**src/rtl/multicycle_control.sv**
```systemverilog
// Moore control FSM for the RV32I multicycle datapath: 2-5 cycles per instruction.
// No backpressure; write strobes and illegal are gated low combinationally while reset is high.
module multicycle_control (
  input  logic        clk,
  input  logic        reset,
  input  logic [6:0]  opcode,
  input  logic [2:0]  funct3,
  input  logic        funct7b5,
  input  logic        zero,
  output logic        pcWrite,
  output logic        adrSrc,
  output logic        memWrite,
  output logic        irWrite,
  output logic        regWrite,
  output logic [1:0]  resultSrc,
  output logic [1:0]  aluSrcA,
  output logic [1:0]  aluSrcB,
  output logic [1:0]  immSrc,
  output logic [2:0]  ALUcontrol,
  output logic        illegal,
  output logic [31:0] instret
);

  localparam logic [6:0] OP_LW   = 7'b0000011;
  localparam logic [6:0] OP_SW   = 7'b0100011;
  localparam logic [6:0] OP_RTYP = 7'b0110011;
  localparam logic [6:0] OP_ITYP = 7'b0010011;
  localparam logic [6:0] OP_BEQ  = 7'b1100011;
  localparam logic [6:0] OP_JAL  = 7'b1101111;

  typedef enum logic [3:0] {
    FETCH, DECODE, MEMADR, MEMREAD, MEMWB, MEMWRITE,
    EXECUTER, EXECUTEI, ALUWB, BEQ, JAL
  } state_t;

  typedef struct packed {
    logic       pcupdate;
    logic       branch;
    logic       adrsrc;
    logic       memwrite;
    logic       irwrite;
    logic       regwrite;
    logic [1:0] resultsrc;
    logic [1:0] alusrca;
    logic [1:0] alusrcb;
    logic [1:0] aluop;
  } ctrl_t;

  state_t state;
  state_t next_state;
  ctrl_t  ctrl_q;
  logic   retire;

  // Control word for a state; registered alongside the state so outputs come straight from flops.
  function automatic ctrl_t state_ctrl(input state_t s);
    ctrl_t c;
    c = '0;
    case (s)
      FETCH: begin
        c.irwrite   = 1'b1;
        c.alusrcb   = 2'b10;
        c.resultsrc = 2'b10;
        c.pcupdate  = 1'b1;
      end
      DECODE: begin
        c.alusrca = 2'b01;
        c.alusrcb = 2'b01;
      end
      MEMADR: begin
        c.alusrca = 2'b10;
        c.alusrcb = 2'b01;
      end
      MEMREAD: begin
        c.adrsrc = 1'b1;
      end
      MEMWB: begin
        c.resultsrc = 2'b01;
        c.regwrite  = 1'b1;
      end
      MEMWRITE: begin
        c.adrsrc   = 1'b1;
        c.memwrite = 1'b1;
      end
      EXECUTER: begin
        c.alusrca = 2'b10;
        c.aluop   = 2'b10;
      end
      EXECUTEI: begin
        c.alusrca = 2'b10;
        c.alusrcb = 2'b01;
        c.aluop   = 2'b10;
      end
      ALUWB: begin
        c.regwrite = 1'b1;
      end
      BEQ: begin
        c.alusrca = 2'b10;
        c.aluop   = 2'b01;
        c.branch  = 1'b1;
      end
      JAL: begin
        c.alusrca  = 2'b01;
        c.alusrcb  = 2'b10;
        c.pcupdate = 1'b1;
      end
      default: c = '0;
    endcase
    return c;
  endfunction

  always_comb begin
    next_state = FETCH;
    case (state)
      FETCH:  next_state = DECODE;
      DECODE: begin
        case (opcode)
          OP_LW, OP_SW: next_state = MEMADR;
          OP_RTYP:      next_state = EXECUTER;
          OP_ITYP:      next_state = EXECUTEI;
          OP_BEQ:       next_state = BEQ;
          OP_JAL:       next_state = JAL;
          default:      next_state = FETCH;
        endcase
      end
      // opcode[5] separates sw from lw
      MEMADR:   next_state = opcode[5] ? MEMWRITE : MEMREAD;
      MEMREAD:  next_state = MEMWB;
      EXECUTER: next_state = ALUWB;
      EXECUTEI: next_state = ALUWB;
      JAL:      next_state = ALUWB;
      default:  next_state = FETCH;
    endcase
  end

  assign retire = (state == MEMWB) || (state == MEMWRITE) ||
                  (state == ALUWB) || (state == BEQ);

  always_ff @(posedge clk) begin
    if (reset) begin
      state   <= FETCH;
      ctrl_q  <= state_ctrl(FETCH);
      instret <= 32'd0;
    end else begin
      state  <= next_state;
      ctrl_q <= state_ctrl(next_state);
      if (retire)
        instret <= instret + 32'd1;
    end
  end

  assign pcWrite   = ~reset & (ctrl_q.pcupdate | (ctrl_q.branch & zero));
  assign irWrite   = ~reset & ctrl_q.irwrite;
  assign memWrite  = ~reset & ctrl_q.memwrite;
  assign regWrite  = ~reset & ctrl_q.regwrite;
  assign adrSrc    = ctrl_q.adrsrc;
  assign resultSrc = ctrl_q.resultsrc;
  assign aluSrcA   = ctrl_q.alusrca;
  assign aluSrcB   = ctrl_q.alusrcb;

  assign illegal = ~reset && (state == DECODE) &&
                   !(opcode == OP_LW   || opcode == OP_SW  || opcode == OP_RTYP ||
                     opcode == OP_ITYP || opcode == OP_BEQ || opcode == OP_JAL);

  always_comb begin
    case (opcode)
      OP_SW:   immSrc = 2'b01;
      OP_BEQ:  immSrc = 2'b10;
      OP_JAL:  immSrc = 2'b11;
      default: immSrc = 2'b00;
    endcase
  end

  // Subtract only for R-type with funct7b5; addi ignores instr[30].
  always_comb begin
    ALUcontrol = 3'b000;
    case (ctrl_q.aluop)
      2'b01: ALUcontrol = 3'b001;
      2'b10: begin
        case (funct3)
          3'b000:  ALUcontrol = (opcode[5] & funct7b5) ? 3'b001 : 3'b000;
          3'b010:  ALUcontrol = 3'b101;
          3'b110:  ALUcontrol = 3'b011;
          3'b111:  ALUcontrol = 3'b010;
          default: ALUcontrol = 3'b000;
        endcase
      end
      default: ALUcontrol = 3'b000;
    endcase
  end

endmodule

```
**config.mk**
```make
export PLATFORM = ihp-sg13g2
export DESIGN_NAME = multicycle_control
export DESIGN_NICKNAME = d
export VERILOG_FILES = /design/src/rtl/multicycle_control.sv
export SDC_FILE = /design/constraint.sdc
export NUM_CORES = 1
export LEC_CHECK = 0
export ABC_AREA = 1
export BUFFER_PORTS_ARGS = -buffer_cell sg13g2_buf_4
export CAP_MARGIN = 20
export CORE_ASPECT_RATIO = 1.25
export CORE_UTILIZATION = 53
export DETAILED_ROUTE_END_ITERATION = 12
export GPL_TIMING_DRIVEN = 0
export HOLD_SLACK_MARGIN = 0.03
export PLACE_DENSITY = 0.81
export SLEW_MARGIN = 10
export SYNTH_ARGS = -nofsm -noshare
export SYNTH_HDL_FRONTEND = slang
export SYNTH_SLANG_ARGS = --single-unit
```
**constraint.sdc**
```tcl
create_clock -name clk -period 1.83 [get_ports clk]
set_clock_uncertainty 0.05 [all_clocks]
set_input_delay 0.2745 -clock clk [delete_from_list [all_inputs] [get_ports clk]]
set_output_delay 0.2745 -clock clk [all_outputs]
set_load 0.01 [all_outputs]
```
Yosys cells after proc, flatten, opt, wreduce, memory -nomap -nowiden --
Cells that the tools add are included.
Word-level totals: register bits after elaboration 50, bits in latches 0, RAM bits 0, ROM bits 0, bits of input ports 14, output and inout port bits 49, word-level logic and storage cells 92, memories 0
Cells by class: $add $sub $neg 1, multipliers 0, divide/modulo/power cells 0, $lt $le $gt $ge 0, eq/ne operators 31, shifts and indexed selects 0, muxes and demuxes 17, bitwise gates (word level) 8, reductions and logical operators 23
Operator list (count):
- $pmux 4 s5 | 2
- $add 32x1->32 const B | 1
- $eq 4x3->1 const B | 8
- $eq 4x4->1 const B | 6
- $eq 4x2->1 const B | 4
- $pmux 2 s2 | 4
- $eq 7x6->1 const B | 2
- $eq 7x7->1 const B | 2
- $pmux 3 s4 | 1
- $reduce_or 2->1 | 6
- $eq 4x1->1 const B | 2
- $logic_not 4->1 | 2
- $logic_or 1x1->1 | 8
- $eq 7x2->1 const B | 1
- $eq 7x5->1 const B | 1
- $mux 1 | 7
- $and 1x1->1 | 6
- $eq 3x3->1 const B | 2
- $pmux 2 s3 | 1
- $pmux 3 s2 | 1
- $reduce_or 3->1 | 2
- $reduce_or 4->1 | 1
- $eq 3x2->1 const B | 1
- $logic_not 3->1 | 1
- 7 further kinds | 8

Depth between registers and ports, before layout --
Gate-level depths: netlist of the first run.
depth in word-level cells 8, mapped depth 11, depth with buffers taken out 11

Worst setup path after synthesis of the first run --
Ideal clock, no wire load.
kind register to register, from register state[2], to register instret[23], setup time 121 ps, arrival time 1337 ps, data required time 1659 ps, path slack 323 ps, cell stages (with the launch flop) 10, clock period less this slack 1507 ps, path through dfrbpq_1 xnor2_1 nor3_2 nand4_1 nor3_2 nand3_1 nor3_2 nand2_1 nand2_1 nor2b_1
On the way: longest elaborated chain between the ends 4, elaborated cells on any way between the ends 7, classes of those cells eq/ne (4); reduce/logical (3)
RTL lines:
- start: declaration | line 49 | state_t state;
- start signal: assignment | line 144 | state <= next_state;
- $eq 4x3->1 | line 135 | assign retire = (state == MEMWB) || (state == MEMWRITE) ||
- $logic_or 1x1->1 (2 in a row) | line 135
- $logic_or 1x1->1 (*) | line 136 | (state == ALUWB) || (state == BEQ);
- end signal: assignment | line 147 | instret <= instret + 32'd1;
- end: declaration | line 21 | output logic [31:0] instret
Every way passes the cells marked *; elsewhere a longest branch is shown, timed or not. A chain may end at the register's enable or synchronous reset.

Worst setup path after layout of the first run --
from register state[2], to register instret[16]
The elaborated chain is that of the path after synthesis.

==> impl_metrics.toml, run 1 <==
[critical_path]
path_depth = 10
end_kind = "flip-flop"
path_cells = "xnor2_1, nor3_2, nand4_1, buf_2, nor3_2, buf_1, nand2_1, nor2b_1, nand2_1, a221oi_1"
worstRegToRegCells = 10
crit_fanout = 5
worstReg2RegEnd = "instret[16]"
worst-path-buf-inv = 2
cp.required_ps = 1870
timing.rr.start = "state[2]"
crit_type = "reg2reg"
arrival_ps = 1770
cpPeakStageDelay_ps = 210
critPathSlowestCell = "dfrbpq_1"
setup.worst_path.start_class = "flip-flop"
crit_family = "simple AND/OR/NAND/NOR gates"
r2r_slack_ps = 100

[outcome]
status = "completed"

[final_layout]
synthToLayoutAreaGrowth_pct = 34.9
nets = 436
layout-drive-gt1-share_pct = 18.3
antennaDiodeCount = 0
finalNonFillerCells = 420

[grt]
grt_use_total_pct = 7.88
grt_pass1_wl_mm = 13.3
grt_pass1_vias = 2072
grt_max_degree = 9
grt-ovfl-total = 0
antenna_found_initial = 0

[synth]
ys_types = 22
postSynthAreaPerCell_um2 = 14.7
yosys.area.top_type = "dfrbpq_1"
synthesis.area_um2 = 4240
synth_warnings = 1
yosys-top-cells-area = "dfrbpq_1 (55%), nor3_1 (8.3%), inv_1 (7.1%)"
synth_top_cell_area_share_pct = 55.4
synth_flop_cell = "dfrbpq_1"
ys_seq_area_share_pct = 55.4
synth_cells = 288
synth_common_cells = "inv_1 (55), dfrbpq_1 (48), nand2_1 (41), nor2_1 (40), nor3_1 (39)"
synth.most_common_cell = "inv_1"
synth-seq-cells = 48

[detailed_routing]
wire_per_inst_um = 19.8
drtPass1Iterations = 4
antenna_left = 0
drcViolationCount = 0
num_vias = 2104
routed_via_density = 5.01
routed_wl_mm = 8.30
dr.first_iter.drc_count = 145

[clocking]
insertion_delay_ps = 230
h-tree-depth = 3
cts-hold-fix-buffers = 0
cts_made_buffers = 9
cts-root-buf = "buf_4"
path_clk_slew_ps = 50
clock-sinks = 48
cts_tree = "built"
clockBufferDepth = 2

[floorplan]
rows = 26
tap_cells = 0
die_w_um = 115
ioPinCount = 63
start_util_pct = 54.2
die_y_um = 135
die-area_um2 = 15500
core_area_um2 = 7830

[timing]
drv_fanout = 0
fmax_mhz = 579
timing.final.crit_share_pct = 94.4
hold_viol_final = 0
worst_pin_slew_ps = 195
slew_violations = 0
finalSetupViolCount = 0
relSlewSlack_pct = 92.2
fin_crit_ps = 1730

[pwr]
max-vdd-ir-drop_mv = 2.06
p_leak_nw = 163
finalPower_mw = 1.91
p_per_area_nw_per_um2 = 333

[job]
max_cap_violations = 0

[place]
hpwlAfterDp_mm = 6.82
place_inst = 401
place.gp.congestion = 0.506
io_buffer_count = 61

[worst_hold_path]
hold_path_end = "instret[2]"
hp-start = "reset"
hold_path_class = "in2reg"
hold_depth = 2
cell type report:
type | instances | area, um2
buffer | 11 | 79.8
clock buffer | 9 | 131
fill | 374 | 2100
inverter | 55 | 299
multi-input combinational | 173 | 1510
sequential | 48 | 2350
tie | 48 | 348
timing repair buffer | 76 | 1000
worst max path at each step:
stage                         from     endpoint  slack, ps
after detailed placement  state[2]  instret[24]        -50
after floorplan           state[2]  instret[23]        320
after global routing      state[3]  instret[24]        -10
after global placement    state[2]  instret[23]         20
final                     state[2]  instret[16]        100
after CTS                 state[2]  instret[24]         10
registers in the layout, indices dropped and copies added (netlist names):
register	count
resultSrc	1
adrSrc	1
aluSrcA	2
ctrl_q	7
state	4
instret	32
aluSrcB	1
worst register-to-register path: cells and delay by family (launching register included):
| family | cells | stage delay [ps] |
|---|---|---|
| buffers and inverters | 2 | 240 |
| xor gates and xnor gates | 1 | 160 |
| and+or+nand+nor | 6 | 790 |
| DFF | 1 | 210 |
| AOI/OAI and AO/OA | 1 | 140 |
cell families (layout without fill, tap and decap cells):
group | after synthesis | after routing | share of synthesized area (%)
and+or+nand+nor | 149 | 149 | 29.7
buffers and inverters | 66 | 151 | 8.94
xor gates and xnor gates | 1 | 1 | 0.342
AOI/OAI and AO/OA | 23 | 23 | 5.43
DFF | 48 | 48 | 55.4
other | 1 | 48 | 0.171
repair_timing:
action                     in CTS  in global routing
resized for setup               0                  1
setup buffers                   1                  9
setup endpoints to repair       7                 12
pin swaps                       1                  3
per-layer routing:
metal   GRT usage, %  vias up  routed length, um
Metal5             0        -                  0
Metal1             -     1163                  -
Metal3          10.0       38               3120
Metal2          22.8      903               4980
Metal4        0.0913        0                196
power by group:
part / switching, mW / internal [mW] / total (mW)
logic: 0.0513 / 0.0367 / 0.0881
registers: 0.00193 / 1.42 / 1.42
clock network: 0.217 / 0.181 / 0.398
layout by cell type, fill, tap and decap left out, types with 3 or more instances in the layout:
cell	count
nor2_1	40
a21oi_1	14
nand4_1	6
nand2_1	41
a22oi_1	3
dfrbpq_1	48
nand3_1	4
nor3_2	5
nor2b_1	7
buf_1	24
a21o_1	3
buf_4	71
nor3_1	38
inv_1	55
tiehi	48
through the flow:
| step | setup slack, ps | setup TNS (ps) | hold slack (ps) | area, um2 | util (%) |
|---|---|---|---|---|---|
| final | 102 | 0 | 148 | 5730 | 73.1 |
| after global routing | -14.0 | -26.4 | 144 | 5730 | 73.1 |
| after global placement | 20.2 | 0 | 243 | 5470 | 69.9 |
| after CTS | 14.6 | 0 | 144 | 5650 | 72.2 |
| after detailed placement | -53.9 | -179 | 245 | 5510 | 70.3 |
| after floorplan | 323 | 0 | 248 | 4580 | - |
Note: power is estimated with default switching activity, not from simulation.
==> inputs of run 2 (changes only) <==
--- a/config.mk
+++ b/config.mk
@@ -13,7 +13,7 @@
 export DETAILED_ROUTE_END_ITERATION = 12
 export GPL_TIMING_DRIVEN = 0
 export HOLD_SLACK_MARGIN = 0.03
-export PLACE_DENSITY = 0.81
+export PLACE_DENSITY = 0.9
 export SLEW_MARGIN = 10
 export SYNTH_ARGS = -nofsm -noshare
 export SYNTH_HDL_FRONTEND = slang
==> impl_metrics.toml, run 2 (synthesized netlist as in run 1, its figures left out) <==
[outcome]
status = "completed"

[floorplan]
rows = 26
ioPinCount = 63
core_area_um2 = 7830
die_y_um = 135
start_util_pct = 54.2
die-area_um2 = 15500
die_w_um = 115
tap_cells = 0

[grt]
grt-ovfl-total = 0
grt_use_total_pct = 7.55
grt_pass1_vias = 2104
grt_max_degree = 9
antenna_found_initial = 0
grt_pass1_wl_mm = 12.9

[critical_path]
setup.worst_path.start_class = "flip-flop"
cp.required_ps = 1860
worstReg2RegEnd = "instret[16]"
timing.rr.start = "state[2]"
end_kind = "flip-flop"
crit_fanout = 5
r2r_slack_ps = 160
arrival_ps = 1710
crit_type = "reg2reg"
worstRegToRegCells = 9

[job]
max_cap_violations = 0

[place]
hpwlAfterDp_mm = 6.63
dpl_cell_area_um2 = 5510
place_inst = 401
place.gp.congestion = 0.482
io_buffer_count = 61

[final_layout]
nets = 431
final_cell_area_um2 = 5680
antennaDiodeCount = 0
largest_register = "instret"
layout-drive-gt1-share_pct = 18.1
layout_common_cells = "buf_4 (71), inv_1 (55), dfrbpq_1 (48), tiehi (48), nand2_1 (41)"
synthToLayoutAreaGrowth_pct = 33.9
top_regs = "instret (32), ctrl_q (7), state (4)"
utilization_pct = 72.5
finalNonFillerCells = 415
largest_register_ffs = 32
mostFrequentLayoutCell = "buf_4"

[clocking]
cts-root-buf = "buf_4"
path_clk_slew_ps = 40
insertion_delay_ps = 230
cts_made_buffers = 9
h-tree-depth = 3
cts_tree = "built"
cts-hold-fix-buffers = 0
clock-sinks = 48
clockBufferDepth = 2

[timing]
timing.final.crit_share_pct = 91.4
fin_crit_ps = 1670
whs_ps = 169
rsz0062_at_grt = "false"
hold_viol_final = 0
fmax_mhz = 598
relSlewSlack_pct = 91.0
finalSetupViolCount = 0
slew_violations = 0
drv_fanout = 0
worst_pin_slew_ps = 226

[worst_hold_path]
hp-start = "reset"
hold_depth = 2
hold_path_end = "ctrl_q[9]"
hold_path_class = "in2reg"

[detailed_routing]
antenna_left = 0
routed_wl_mm = 7.96
wire_per_inst_um = 19.2
drcViolationCount = 0
drtPass1Iterations = 4
routed_via_density = 5.16
num_vias = 2143
dr.first_iter.drc_count = 134

[pwr]
p_per_area_nw_per_um2 = 335
p_leak_nw = 169
max-vdd-ir-drop_mv = 3.55
run 2: cell count changes in the layout (fill, tap and decap cells not counted):
| cell | delta |
|---|---|
| buf_1 | -4 |
| nor3_1 | +1 |
| nor3_2 | -1 |
| buf_2 | -1 |
run 2: timing repair:
| action | in CTS | in global routing |
|---|---|---|
| pin swaps | 1 | 2 |
| resized for setup | 0 | 0 |
| setup endpoints to repair | 2 | 8 |
| setup buffers | 1 | 4 |
run 2: critical path, cell delays in order, from the launching register on:
cell and delay [ps]:
dfrbpq_1 200, xnor2_1 140, nor3_2 190, nand4_1 210, nor3_2 180, buf_1 130, nand2_1 70, nor2b_1 130
nand2_1 90, a221oi_1 140
run 2: stage by stage:
stage,setup slack [ps],setup TNS [ps],power [mW]
floorplan,323,0,1.49
global placement,35.0,0,1.52
detailed placement,-16.7,-16.7,1.53
CTS,66.8,0,1.91
global route,3.02,0,1.97
finish,157,0,1.90
run 2: layout make-up:
class / instances / area [um2]
fill: 360 / 2150
sequential: 48 / 2350
clock buffer: 9 / 131
buffer: 11 / 79.8
multi-input combinational: 173 / 1510
inverter: 55 / 299
tie: 48 / 348
timing repair buffer: 71 / 965
run 2: how the worst max path moves through the flow:
stage                     startpoint  slack (ps)          end
after floorplan             state[2]         320  instret[23]
after global placement      state[2]          40  instret[23]
after detailed placement    state[3]         -20  instret[24]
after CTS                   state[2]          70  instret[24]
after global routing        state[2]           3  instret[23]
final                       state[2]         160  instret[16]
run 2: per-layer routing:
layer / share of wire [%] / wire length (um) / track usage [%]
Metal3: 36 / 2900 / 9.51
Metal5: 0 / 0 / 0
Metal2: 60 / 4810 / 22.1
Metal4: 3.3 / 261 / 0
run 2: power breakdown:
| part | internal, mW | switching [mW] |
|---|---|---|
| sequential | 1.42 | 0.00217 |
| combinational | 0.0367 | 0.0500 |
| clock | 0.181 | 0.209 |
| total | 1.64 | 0.261 |
